## config.mk

```make
export PLATFORM = asap7
export DESIGN_NAME = apb_master_mc_flat
export DESIGN_NICKNAME = d
export VERILOG_FILES = /design/src/rtl/apb_master_mc_if.sv /design/src/rtl/apb_master_mc.sv /design/src/flat_wrapper.sv
export SDC_FILE = /design/constraint.sdc
export NUM_CORES = 1
export LEC_CHECK = 0
export ABC_AREA = 1
export BUFFER_PORTS_ARGS = -buffer_cell BUFx2_ASAP7_75t_R
export CORE_UTILIZATION = 30
export CORNER = BC
export CTS_CLUSTER_DIAMETER = 8
export CTS_CLUSTER_SIZE = 14
export DETAILED_ROUTE_END_ITERATION = 10
export GPL_ROUTABILITY_DRIVEN = 1
export PLACE_DENSITY = 0.6
export SYNTH_ARGS = -nofsm -noshare
export SYNTH_HDL_FRONTEND = slang
export SYNTH_SLANG_ARGS = --single-unit
```

## constraint.sdc

```tcl
# times in ps, capacitances in fF
create_clock -name PCLK -period 370 [get_ports PCLK]
set_input_delay 0 -clock PCLK [delete_from_list [all_inputs] [get_ports PCLK]]
set_output_delay 0 -clock PCLK [all_outputs]
set_load 5 [all_outputs]
```

## src/rtl/apb_master_mc_if.sv

```systemverilog
// rtl/apb_master_mc_if.sv - command port and APB bus bundle for apb_master_mc
interface apb_master_mc_if #(
    parameter int ADDR_W     = 32,
    parameter int DATA_W     = 32,
    parameter int NUM_SLAVES = 4
);
    logic                         cmd_valid;
    logic                         cmd_ready;
    logic                         cmd_write;
    logic [ADDR_W-1:0]            cmd_addr;
    logic [DATA_W-1:0]            cmd_wdata;
    logic                         rsp_valid;
    logic [DATA_W-1:0]            rsp_rdata;
    logic                         rsp_err;
    logic [NUM_SLAVES-1:0]        PSEL;
    logic                         PENABLE;
    logic                         PWRITE;
    logic [ADDR_W-1:0]            PADDR;
    logic [DATA_W-1:0]            PWDATA;
    logic [NUM_SLAVES*DATA_W-1:0] PRDATA;
    logic [NUM_SLAVES-1:0]        PREADY;
    logic [NUM_SLAVES-1:0]        PSLVERR;

    modport master (
        input  cmd_valid, cmd_write, cmd_addr, cmd_wdata, PRDATA, PREADY, PSLVERR,
        output cmd_ready, rsp_valid, rsp_rdata, rsp_err, PSEL, PENABLE, PWRITE, PADDR, PWDATA
    );

    modport slave (
        output cmd_valid, cmd_write, cmd_addr, cmd_wdata, PRDATA, PREADY, PSLVERR,
        input  cmd_ready, rsp_valid, rsp_rdata, rsp_err, PSEL, PENABLE, PWRITE, PADDR, PWDATA
    );
endinterface

```

## src/rtl/apb_master_mc.sv

```systemverilog
// rtl/apb_master_mc.sv - valid/ready command to multi-slave APB bridge
// Address-decoded one-hot PSEL, PREADY wait states, PSLVERR/decode-miss/watchdog errors.
module apb_master_mc #(
    parameter int ADDR_W     = 32,
    parameter int DATA_W     = 32,
    parameter int NUM_SLAVES = 4,
    parameter int SLOT_LOG2  = 12,
    parameter int TIMEOUT    = 16
) (
    input  logic           PCLK,
    input  logic           PRESET,
    apb_master_mc_if.master bus
);
    localparam int SEL_W = (NUM_SLAVES > 1) ? $clog2(NUM_SLAVES) : 1;
    localparam int WD_W  = $clog2(TIMEOUT + 1);

    typedef enum logic [1:0] {IDLE, SETUP, ACCESS} state_t;

    state_t                state_q, state_d;
    logic                  cmd_ready_q, cmd_ready_d;
    logic                  rsp_valid_q, rsp_valid_d;
    logic [DATA_W-1:0]     rsp_rdata_q, rsp_rdata_d;
    logic                  rsp_err_q, rsp_err_d;
    logic [NUM_SLAVES-1:0] psel_q, psel_d;
    logic                  penable_q, penable_d;
    logic                  pwrite_q, pwrite_d;
    logic [ADDR_W-1:0]     paddr_q, paddr_d;
    logic [DATA_W-1:0]     pwdata_q, pwdata_d;
    logic [SEL_W-1:0]      slot_q, slot_d;
    logic [WD_W-1:0]       wdog_q, wdog_d;

    logic [ADDR_W-1:0]     addr_shift;
    logic                  in_range;
    logic                  hs;
    logic                  sel_ready;
    logic                  sel_err;
    logic [DATA_W-1:0]     sel_rdata;
    logic [WD_W-1:0]       wdog_inc;
    logic                  tmo;

    assign addr_shift = bus.cmd_addr >> SLOT_LOG2;
    assign in_range   = addr_shift < ADDR_W'(NUM_SLAVES);
    assign hs         = bus.cmd_valid && cmd_ready_q;
    assign sel_ready  = bus.PREADY[slot_q];
    assign sel_err    = bus.PSLVERR[slot_q];
    assign wdog_inc   = wdog_q + 1'b1;
    assign tmo        = (wdog_inc == WD_W'(TIMEOUT));

    // Only the latched slot's read data is ever looked at.
    always_comb begin
        sel_rdata = '0;
        for (int i = 0; i < NUM_SLAVES; i++) begin
            if (slot_q == SEL_W'(i)) sel_rdata = bus.PRDATA[i*DATA_W +: DATA_W];
        end
    end

    always_ff @(posedge PCLK or posedge PRESET) begin
        if (PRESET) begin
            state_q     <= IDLE;
            cmd_ready_q <= 1'b1;
            rsp_valid_q <= 1'b0;
            rsp_rdata_q <= '0;
            rsp_err_q   <= 1'b0;
            psel_q      <= '0;
            penable_q   <= 1'b0;
            pwrite_q    <= 1'b0;
            paddr_q     <= '0;
            pwdata_q    <= '0;
            slot_q      <= '0;
            wdog_q      <= '0;
        end else begin
            state_q     <= state_d;
            cmd_ready_q <= cmd_ready_d;
            rsp_valid_q <= rsp_valid_d;
            rsp_rdata_q <= rsp_rdata_d;
            rsp_err_q   <= rsp_err_d;
            psel_q      <= psel_d;
            penable_q   <= penable_d;
            pwrite_q    <= pwrite_d;
            paddr_q     <= paddr_d;
            pwdata_q    <= pwdata_d;
            slot_q      <= slot_d;
            wdog_q      <= wdog_d;
        end
    end

    always_comb begin
        state_d = state_q;
        case (state_q)
            IDLE:    if (hs && in_range) state_d = SETUP;
            SETUP:   state_d = ACCESS;
            ACCESS:  if (sel_ready || tmo) state_d = IDLE;
            default: state_d = IDLE;
        endcase
    end

    // Register next values; a decode miss answers from IDLE without touching the bus.
    always_comb begin
        cmd_ready_d = cmd_ready_q;
        rsp_valid_d = 1'b0;
        rsp_rdata_d = '0;
        rsp_err_d   = 1'b0;
        psel_d      = psel_q;
        penable_d   = penable_q;
        pwrite_d    = pwrite_q;
        paddr_d     = paddr_q;
        pwdata_d    = pwdata_q;
        slot_d      = slot_q;
        wdog_d      = wdog_q;
        case (state_q)
            IDLE: begin
                cmd_ready_d = 1'b1;
                if (hs) begin
                    cmd_ready_d = 1'b0;
                    if (in_range) begin
                        psel_d   = NUM_SLAVES'(1) << addr_shift[SEL_W-1:0];
                        pwrite_d = bus.cmd_write;
                        paddr_d  = bus.cmd_addr;
                        pwdata_d = bus.cmd_wdata;
                        slot_d   = addr_shift[SEL_W-1:0];
                    end else begin
                        rsp_valid_d = 1'b1;
                        rsp_err_d   = 1'b1;
                    end
                end
            end
            SETUP: begin
                penable_d = 1'b1;
                wdog_d    = '0;
            end
            ACCESS: begin
                if (sel_ready || tmo) begin
                    psel_d      = '0;
                    penable_d   = 1'b0;
                    cmd_ready_d = 1'b1;
                    rsp_valid_d = 1'b1;
                    rsp_err_d   = sel_ready ? sel_err : 1'b1;
                    if (sel_ready && !sel_err && !pwrite_q) rsp_rdata_d = sel_rdata;
                end
                if (!sel_ready) wdog_d = wdog_inc;
            end
            default: ;
        endcase
    end

    assign bus.cmd_ready = cmd_ready_q;
    assign bus.rsp_valid = rsp_valid_q;
    assign bus.rsp_rdata = rsp_rdata_q;
    assign bus.rsp_err   = rsp_err_q;
    assign bus.PSEL      = psel_q;
    assign bus.PENABLE   = penable_q;
    assign bus.PWRITE    = pwrite_q;
    assign bus.PADDR     = paddr_q;
    assign bus.PWDATA    = pwdata_q;
endmodule

```

## src/flat_wrapper.sv

```systemverilog
// flat-port wrapper written by rule: the top's interface ports become plain ports
module apb_master_mc_flat 
#(
    parameter int ADDR_W     = 32,
    parameter int DATA_W     = 32,
    parameter int NUM_SLAVES = 4,
    parameter int SLOT_LOG2  = 12,
    parameter int TIMEOUT    = 16
)
  (PCLK, PRESET, bus_cmd_valid, bus_cmd_write, bus_cmd_addr, bus_cmd_wdata, bus_PRDATA, bus_PREADY, bus_PSLVERR, bus_cmd_ready, bus_rsp_valid, bus_rsp_rdata, bus_rsp_err, bus_PSEL, bus_PENABLE, bus_PWRITE, bus_PADDR, bus_PWDATA);
  apb_master_mc_if #(.ADDR_W(ADDR_W), .DATA_W(DATA_W), .NUM_SLAVES(NUM_SLAVES)) bus_i ();
  input  logic PCLK;
  input  logic PRESET;
  input wire logic [$bits(bus_i.cmd_valid)-1:0] bus_cmd_valid;
  input wire logic [$bits(bus_i.cmd_write)-1:0] bus_cmd_write;
  input wire logic [$bits(bus_i.cmd_addr)-1:0] bus_cmd_addr;
  input wire logic [$bits(bus_i.cmd_wdata)-1:0] bus_cmd_wdata;
  input wire logic [$bits(bus_i.PRDATA)-1:0] bus_PRDATA;
  input wire logic [$bits(bus_i.PREADY)-1:0] bus_PREADY;
  input wire logic [$bits(bus_i.PSLVERR)-1:0] bus_PSLVERR;
  output wire logic [$bits(bus_i.cmd_ready)-1:0] bus_cmd_ready;
  output wire logic [$bits(bus_i.rsp_valid)-1:0] bus_rsp_valid;
  output wire logic [$bits(bus_i.rsp_rdata)-1:0] bus_rsp_rdata;
  output wire logic [$bits(bus_i.rsp_err)-1:0] bus_rsp_err;
  output wire logic [$bits(bus_i.PSEL)-1:0] bus_PSEL;
  output wire logic [$bits(bus_i.PENABLE)-1:0] bus_PENABLE;
  output wire logic [$bits(bus_i.PWRITE)-1:0] bus_PWRITE;
  output wire logic [$bits(bus_i.PADDR)-1:0] bus_PADDR;
  output wire logic [$bits(bus_i.PWDATA)-1:0] bus_PWDATA;
  assign bus_i.cmd_valid = bus_cmd_valid;
  assign bus_i.cmd_write = bus_cmd_write;
  assign bus_i.cmd_addr = bus_cmd_addr;
  assign bus_i.cmd_wdata = bus_cmd_wdata;
  assign bus_i.PRDATA = bus_PRDATA;
  assign bus_i.PREADY = bus_PREADY;
  assign bus_i.PSLVERR = bus_PSLVERR;
  assign bus_cmd_ready = bus_i.cmd_ready;
  assign bus_rsp_valid = bus_i.rsp_valid;
  assign bus_rsp_rdata = bus_i.rsp_rdata;
  assign bus_rsp_err = bus_i.rsp_err;
  assign bus_PSEL = bus_i.PSEL;
  assign bus_PENABLE = bus_i.PENABLE;
  assign bus_PWRITE = bus_i.PWRITE;
  assign bus_PADDR = bus_i.PADDR;
  assign bus_PWDATA = bus_i.PWDATA;
  apb_master_mc #(.ADDR_W(ADDR_W), .DATA_W(DATA_W), .NUM_SLAVES(NUM_SLAVES), .SLOT_LOG2(SLOT_LOG2), .TIMEOUT(TIMEOUT)) u_core (.PCLK(PCLK), .PRESET(PRESET), .bus(bus_i));
endmodule
```

### Word level (Yosys, flattened, before mapping)

Cells that the tools add are included.

| storage, ports and cells | value |
|---|---|
| logic and storage cells | 76 |
| input port bits | 204 |
| register bits after elaboration | 114 |

| operators by class | value |
|---|---|
| order comparisons | 2 |
| muxes and demuxes | 32 |
| add/sub/neg operators | 1 |
| eq/ne operators | 11 |
| shifts and indexed selects | 1 |
| reduce and logical (&&, ||, !) cells | 17 |

Operators by type and width:

| cell | count |
|---|---|
| $mux W32 | 7 |
| $lt A20 B3 Y1 const B | 1 |
| $mux W4 | 3 |
| $mux W1 | 10 |
| $pmux W5 S2 | 1 |
| $ne A2 B1 Y1 const B | 4 |
| $pmux W1 S2 | 4 |
| $pmux W4 S2 | 1 |
| $reduce_and A2 Y1 | 4 |
| $eq A2 B2 Y1 const B | 3 |
| $pmux W2 S3 | 1 |
| $add A5 B1 Y5 const B | 1 |
| $eq A5 B5 Y1 const B | 1 |
| $mux W5 | 1 |
| $bmux W1 S2 | 2 |
| $eq A2 B1 Y1 const B | 2 |
| $logic_and A1 B1 Y1 | 4 |
| $logic_not A2 Y1 | 2 |
| $mux W2 | 2 |
| $reduce_and A4 Y1 | 1 |
| $reduce_bool A2 Y1 | 2 |
| $shl A1 B2 Y4 const A | 1 |
| $lt A2 B3 Y1 const B | 1 |
| $reduce_and A3 Y1 | 1 |
| other kinds (3) | 4 |

### Logic depth before layout (Yosys ltp)

Gate-level depths: netlist of the first run.

| logic depth | value |
|---|---|
| depth after elaboration | 8 |
| gate-level depth with buffers | 10 |
| gate-level depth less buffers | 8 |

### Worst setup path after synthesis of the first run

Ideal clock, no wire load.

| timing path | value |
|---|---|
| path type | register to register |
| from | reg u_core.slot_q[0] |
| to | reg u_core.rsp_rdata_q[10], in the netlist u_core.bus.rsp_rdata[10] |
| path buffers | 3 |
| path slack | 177.2 ps |
| cell stages (with the launch flop) | 11 |
| setup time | 15.2 ps |
| data arrival time | 177.6 ps |
| cells stage by stage | DFFASRHQNx1 -> BUFx12f -> INVx6 -> NAND2x2 -> AOI21x1 -> INVx3 -> NAND2x2 -> OAI21x1 -> BUFx6f -> BUFx12f -> NOR3x2 |

| between the ends | value |
|---|---|
| cells in the longest elaborated chain, start to end | 8 |

RTL lines:

| item | line | text |
|---|---|---|
| start: declaration | apb_master_mc.sv:29 | `logic [SEL_W-1:0] slot_q, slot_d;` |
| start signal: assignment | apb_master_mc.sv:82 | `slot_q <= slot_d;` |
| $logic_not A2 Y1 or $bmux W1 S2 (tied branches) | apb_master_mc.sv:53, apb_master_mc.sv:45 |  |
| $mux W32 or $mux W1 (tied branches) | apb_master_mc.sv:53, apb_master_mc.sv:45 |  |
| $mux W32 or $logic_not A1 Y1 (tied branches) | apb_master_mc.sv:53, apb_master_mc.sv:138 |  |
| $mux W32 or $logic_and A1 B1 Y1 (tied branches) (2 in series) | apb_master_mc.sv:53, apb_master_mc.sv:138 |  |
| $mux W32 | apb_master_mc.sv:138 | `if (sel_ready && !sel_err && !pwrite_q) rsp_rdata_d = sel_rdata;` |
| $mux W32 * | apb_master_mc.sv:132 | `if (sel_ready \|\| tmo) begin` |
| $mux W32 * | apb_master_mc.sv:110 | `case (state_q)` |
| net u_core.rsp_rdata_d[10] | apb_master_mc.sv:22 | `logic [DATA_W-1:0] rsp_rdata_q, rsp_rdata_d;` |
| end signal: assignment | apb_master_mc.sv:75 | `rsp_rdata_q <= rsp_rdata_d;` |
| end: declaration | apb_master_mc.sv:22 |  |

The timed path passes the listed nets; every way through them passes the cells marked *. The select of a mux whose other input is x is not followed.
A chain may end at the register's enable or synchronous reset.

==> impl_results.md, run 1 <==
* Max IR drop VDD at approximately 1900 uV
* Worst hold path cell count at 6
* Vias in the first global route at between 7000 and 8000
* Final WS setup at 42.8 ps
* Antenna diodes at 0
* Critical Path Source: u_core.bus.PADDR[13]
* Status: finished, final reports clean
* Root buf cell: BUFx4
* R2r worst-path depth at 9
* Clk Latency, worst-skew pair at 52 ps
* #FFs+latches synth at 112
* TritonCTS Sinks at about 110
* Die Span Y at 19.4 um
* Total Wirelength at around 2700 um
* Worst EP required at around 400 ps
* First-pass GRT wire length at 3970 um
* Warnings from Yosys at 1
* Final setup viols at 0
* Register area at 42.5 um2
* NetSw at approximately 230 uW
* Total CTS buffers at 9
* Area Overhead vs Synth at 61.0%
* Layout cell share with drive strength beyond 1 at a little under three fifths
* Cells after Synth at slightly above 600
* Leak at around 0.083 uW
* Sequential power share at approximately 43%
* Post-route ant nets at 0
* Number of max-cap violations at 0
* Cell area after layout at around 150 um2
* Fillers at approximately 1500
* Power per standard cell area at ~5000 mW/mm2
* Cell area after placement at approximately 120 um2
* Fin. Hold Viols at 0
* Drt wl/cell at 1.76 um
* Placement Rows at 64
* Synth Area per Inst at 0.148 um2
* CTS tree: done
* I/O Pins at between 300 and 400
* Chip Width at roughly 19 um
* Multi-input gate area at roughly 39 um2
* I/O Buffers at 308
* Dpl hpwl at around 1900 um
* RR Startpoint: u_core.bus.PADDR[13]
* Clock transition at path regs at around 28 ps
* Crit Path Class: reg2reg
* Setup crit start kind: register
* Syn Std Cell Area at just over 90 um2
* Synth cell types at 34
* M4 usage at between 3 and 4%
* Worst relative slew slack at between 40% and 50%
* Skew final at around 5.4 ps
* Reg-to-reg setup timing slack at about 43 ps
* Min Hold Slack at 2.46 ps
* GR Overflow Total at 0
* Sw Share at roughly a third
* HP Start: bus_PRDATA[7]
* Worst flop-to-flop path endpoint: u_core.bus.rsp_rdata[23]
* Worst slew pin tran at 181 ps
* DR vias at 8568
* DRC Markers at 0
* Largest net degree at the start of global routing at 53
* Pre-Repair DR Iteration Count at 4
* Fin crit share at approximately nine tenths
* Clock share of power at 34.9%
* Power Internal at 499 uW
* Gate power share at about 22%
* Gr usage total at a little over 8%
* Slew Limit Fails at 0
* Critical Path AT at 365 ps
* Minimum clock period at 327 ps
* Final setup TNS at 0 ps
* RSZ-0062 raised after global routing: false
* Core ar. at roughly 300 um2
* CP Max Fanout at 32
* Clock buffer depth at 2
* Starting Density at between 30% and 40%
* Avg Vias per Cell at 5.70
* Starting DRT DRC Count at 159
* Buffer count from post-CTS setup fixing at 0
* Fmax at between 3000 and 4000 MHz
* Worst slack at placement at around 83 ps
* RePlAce Congestion at 0.585
* Min-delay worst type: in2reg
* Hold Path End: u_core.bus.rsp_rdata[7]
* H-tree levels at 3
* Crit. End Element: register
* Fin nets at 1575
* M3 usage at 15.6%
* Seq/Total Area, Yosys at around 46%
* GRT Max-Usage Layer: M2
* Die area at approximately 380 um2
* M2 Track Usage GR at between 15 and 20%
routing by layer:
layer	up-vias	wire length, um
M1	3346	-
M2	4409	936
M3	592	1260
M4	219	247
M5	2	206
M6	0	2
M7	-	0
what timing repair did:
item	4_1_cts	5_1_grt
hold buffers	235	112
endpoints found under the setup margin	0	0
endpoints found under the hold margin	141	108
gates resized for setup	0	0
critical path: stages, from the launching register on:
cell         delay, ps
DFFASRHQNx1         76
INVx3               41
NOR2x2              37
AO22x2              32
BUFx2               16
NOR2x2              10
NAND3x2              7
BUFx6f              27
NOR3x1              16
BUFx2               17
how the worst max path moves through the flow:
stage,end,slack [ps],cells past startpoint
2_1_floorplan,u_core.bus.cmd_ready,78,1
3_3_place_gp,u_core.bus.rsp_rdata[18],89,7
3_5_place_dp,u_core.bus.rsp_rdata[14],83,7
4_1_cts,u_core.bus.rsp_rdata[23],63,8
5_1_grt,u_core.bus.rsp_rdata[17],36,9
6_report,u_core.bus.rsp_rdata[23],43,9
sequential cells by signal (all words and copies together) (netlist names):
register,cells
u_core.bus.PWDATA,32
u_core.bus.cmd_ready,1
u_core.bus.rsp_valid,1
u_core.bus.PADDR,31
u_core.bus.PENABLE,1
u_core.state_q,2
u_core.bus.PWRITE,1
u_core.bus.PSEL,4
u_core.slot_q,1
u_core.bus.rsp_rdata,32
u_core.wdog_q,5
u_core.bus.rsp_err,1
final cells by class:
cell class / instances / area share [%]
inverters: 133 / 4.07
well taps: 128 / 2.54
clock inverters: 6 / 0.674
tie cells: 112 / 3.33
clock buffers: 10 / 0.783
multi-input cells: 338 / 26.5
flip-flops and latches: 112 / 28.9
repair buffers: 665 / 33.2
cell usage in the layout, fill, tap and decap left out, types with 7 or more instances in the layout:
cell type	instances
AND2x2	22
AND3x1	7
AO21x1	23
AO22x1	29
AO32x1	8
AOI21x1	7
BUFx2	655
BUFx4	9
DFFASRHQNx1	112
INVx1	127
NAND2x1	81
NOR2x1	22
NOR3x1	21
NOR3x2	12
OA21x2	48
OAI21x1	17
OAI22x1	20
TIEHIx1	112
stage by stage:
step / utilization, % / power [uW] / instances
6_report: 49.0 / 732 / 1504
3_5_place_dp: 39.8 / 427 / 1141
5_1_grt: 49.0 / 760 / 1504
4_1_cts: 46.2 / 717 / 1392
3_3_place_gp: 39.8 / 427 / 1141
2_1_floorplan: - / 372 / 730
power by group through the flow:
stage                     Sequential (uW)  Clock [uW]  Combinational, uW
final                                 313         255                164
after global routing                  313         275                172
after CTS                             313         262                142
after detailed placement              323           0                103
after global placement                323           0                104
after floorplan                       326           0               45.5
Yosys cell counts (all sizes together):
cell type	count	share of area [%]
AND2	22	2.1
AND3	7	0.67
AND4	1	0.11
AO21	23	2.2
AO22	30	4.3
AO32	8	1.0
AOI21	7	0.89
AOI211	1	0.19
AOI22	1	0.16
BUF	35	4.3
DFFASRHQN	112	46
INV	133	6.5
NAND2	86	8.5
NAND3	7	1.4
NOR2	25	2.6
NOR3	33	7.5
OA21	48	5.4
OAI21	17	2.2
OAI22	20	3.2
OR2	1	0.096
TIEHI	1	0.048
XOR2	1	0.18
kinds of logic (layout without fill, tap and decap cells):
group                  after synthesis  after routing  share of synthesized area (%)
AND/OR/NAND/NOR                    182            182                           23.0
buffers and inverters              168            814                           10.8
AO/OA/AOI/OAI                      155            155                           19.5
flip-flops                         112            112                           46.5
other                                1            112                         0.0479
XOR/XNOR                             1              1                          0.176
Power figures use the tool's default switching activity.
==> run 2, diff against run 1 <==
--- a/config.mk
+++ b/config.mk
@@ -5,7 +5,6 @@
 export SDC_FILE = /design/constraint.sdc
 export NUM_CORES = 1
 export LEC_CHECK = 0
-export ABC_AREA = 1
 export BUFFER_PORTS_ARGS = -buffer_cell BUFx2_ASAP7_75t_R
 export CORE_UTILIZATION = 30
 export CORNER = BC
@@ -13,7 +12,7 @@
 export CTS_CLUSTER_SIZE = 14
 export DETAILED_ROUTE_END_ITERATION = 10
 export GPL_ROUTABILITY_DRIVEN = 1
-export PLACE_DENSITY = 0.6
+export PLACE_DENSITY = 0.61
 export SYNTH_ARGS = -nofsm -noshare
 export SYNTH_HDL_FRONTEND = slang
 export SYNTH_SLANG_ARGS = --single-unit
==> run 2 against run 1 <==
Against the previous run:
- die area fell by 4.3%
- utilization fell by 0.36 points
- worst hold slack got worse by 0.96 ps
- clock power fell by 8.2%
- critical path type unchanged
- critical endpoint is now u_core.bus.rsp_rdata[22]
- largest cell class unchanged
==> impl_results.md, run 2 <==
* Warnings from Yosys at 1
* GR Overflow Total at 0
* Synth Area per Inst at 0.135 um2
* CTS tree: done
* Crit Path Class: reg2reg
* Core ar. at between 200 and 300 um2
* Commonest cells after routing, fill and taps aside: 595 x BUFx2, 116 x INVx1, 112 x DFFASRHQNx1, 112 x TIEHIx1, 92 x AND2x2
* Area Overhead vs Synth at 58.6%
* Max IR drop VDD at between 1500 and 2000 uV
* DR vias at roughly 8200
* Die area at around 360 um2
* Leading area contributor after synthesis: DFFASRHQNx1
* Antenna diodes at 0
* M2 Track Usage GR at 18.0%
* Util after Layout at between 40% and 50%
* H-tree levels at 3
* Total CTS buffers at 9
* Status: finished, final reports clean
* Reg-to-reg setup timing slack at between 80 and 90 ps
* Setup crit start kind: register
* XOR/XNOR Fraction of Synth Area at 0%
* Drt wl/cell at 1.77 um
* Final setup viols at 0
* First-pass GRT wire length at between 3000 and 4000 um
* Slew Limit Fails at 0
* RePlAce Congestion at around 0.56
* Simple-Gate Fraction of Synth Area at roughly 20%
* Crit. End Element: register
* Gr usage total at 8.53%
* Fin crit share at roughly 78%
* I/O Buffers at slightly above 300
* Post-route insts no fill at between 1000 and 1500
* Clock transition at path regs at approximately 25 ps
* I/O Pins at slightly above 300
* Starting Density at between 30% and 40%
* Leak at a little over 0.08 uW
* Worst slew pin tran at ~140 ps
* Dpl hpwl at approximately 1900 um
* Skew final at roughly 4.6 ps
* Synth cell types at 32
* Synth top area cells: DFFASRHQNx1 49%, AND2x2 9.3%, OR2x2 7.8%
* Minimum clock period at roughly 290 ps
* #FFs+latches synth at 112
* Final setup TNS at 0 ps
* Avg Vias per Cell at about 5.6
* Critical Path AT at 335 ps
* Fin nets at approximately 1500
* Post-synth top flop: DFFASRHQNx1
* Final WS setup at slightly above 80 ps
* Vias in the first global route at around 7800
* M3 usage at 15.8%
* Clk Latency, worst-skew pair at 52 ps
* Fmax at approximately 3500 MHz
* Worst slack at placement at 109 ps
* Ys async rst share at 100%
* DRC Markers at 0
* RR Startpoint: u_core.bus.PADDR[13]
* Post-synthesis compound-gate area fraction at between 20% and 30%
* Largest net degree at the start of global routing at 66
* Main combinational cell family by area after synthesis: compound AO/OA/AOI/OAI gates
* Critical Path Source: u_core.bus.PADDR[13]
* TritonCTS Sinks at between 100 and 150
* Seq/Total Area, Yosys at 48.8%
* Fin. Hold Viols at 0
* Min-delay worst type: in2reg
* Syn Std Cell Area at 86.9 um2
* Layout cell share with drive strength beyond 1 at 65.8%
* Placement Rows at 62
* Top post-synthesis cells by count: 117 x INVx1, 112 x DFFASRHQNx1, 92 x AND2x2
* HP Start: bus_cmd_addr[13]
* Clock buffer depth at 2
* Buffer count from post-CTS setup fixing at 0
* Worst relative slew slack at between 50% and 60%
* Starting DRT DRC Count at 120
* M4 usage at between 5 and 6%
* RSZ-0062 raised after global routing: false
* Dpl cells at 1157
* Count leader, synth: INVx1
* Chip Width at between 15 and 20 um
* Commonest non-fill, non-tap cell in the layout: BUFx2
* Power per standard cell area at about 4600 mW/mm2
* Total Wirelength at approximately 2600 um
* CP Max Fanout at 32
* Worst EP required at 417 ps
* Share of the synthesized area in the top cell type at about 49%
* Root buf cell: BUFx4
* Die Span Y at between 15 and 20 um
* Number of max-cap violations at 0
* Post-route ant nets at 0
* Pre-Repair DR Iteration Count at 2
* GRT Max-Usage Layer: M2
* Synthesized-area fraction occupied by adder cells at 0%
* Cells after Synth at ~640
[run 2: path summary, 6_finish.rpt]
check | cells after the start | end
worst max-delay path | 7 | u_core.bus.rsp_rdata[22]
worst min-delay path | 5 | u_core.bus.PADDR[13]
worst min register to register | 1 | u_core.bus.cmd_ready
max in group asynchronous | 7 | u_core.bus.PADDR[25]
worst max register to register | 7 | u_core.bus.rsp_rdata[22]
min in group asynchronous | 6 | u_core.bus.PWDATA[29]
[run 2: final cells by class]
type | count | area (um2)
fill | 1469 | 146
timing repair buffer | 604 | 44.2
sequential | 112 | 42.5
multi-input combinational | 372 | 35.7
inverter | 119 | 5.34
tie | 112 | 4.90
tap | 124 | 3.62
clock buffer | 10 | 0.991
clock inverter | 6 | 0.729
[run 2: timing repair]
action / 4_1_cts / 5_1_grt
hold endpoints to repair: 119 / 12
resized for setup: 0 / 0
hold buffers: 237 / 49
[run 2: kinds of logic after synthesis]
logic type / count (synthesis)
buffers and inverters: 159
and+or+nand+nor: 199
DFF: 112
AOI/OAI and AO/OA: 173
other: 1
[run 2: layer usage]
layer | vias up | routed length [um]
M7 | - | 0
M6 | 0 | 0
M5 | 4 | 93
M4 | 106 | 406
M3 | 544 | 1130
M2 | 4236 | 948
M1 | 3297 | -
[run 2: stage by stage]
step	area, um2	power [uW]	hold WS [ps]
2_1_floorplan	91.8	302	1.95
3_3_place_gp	115	357	19.4
3_5_place_dp	115	357	19.6
4_1_cts	134	627	-22.9
5_1_grt	138	656	0.230
6_report	138	630	1.50
[run 2: power breakdown]
group / total (uW) / internal [uW] / switching (uW)
registers: 251 / 250 / 0.495
logic: 146 / 90.1 / 55.5
clock network: 234 / 73.5 / 160
[run 2: worst max-delay path, cell delays in order (launching register included)]
cell and delay [ps]:
DFFASRHQNx1 65, INVx1 23, AO211x2 26, BUFx2 13, AOI211x1 15, AND4x1 56
OA211x2 58, BUFx2 15
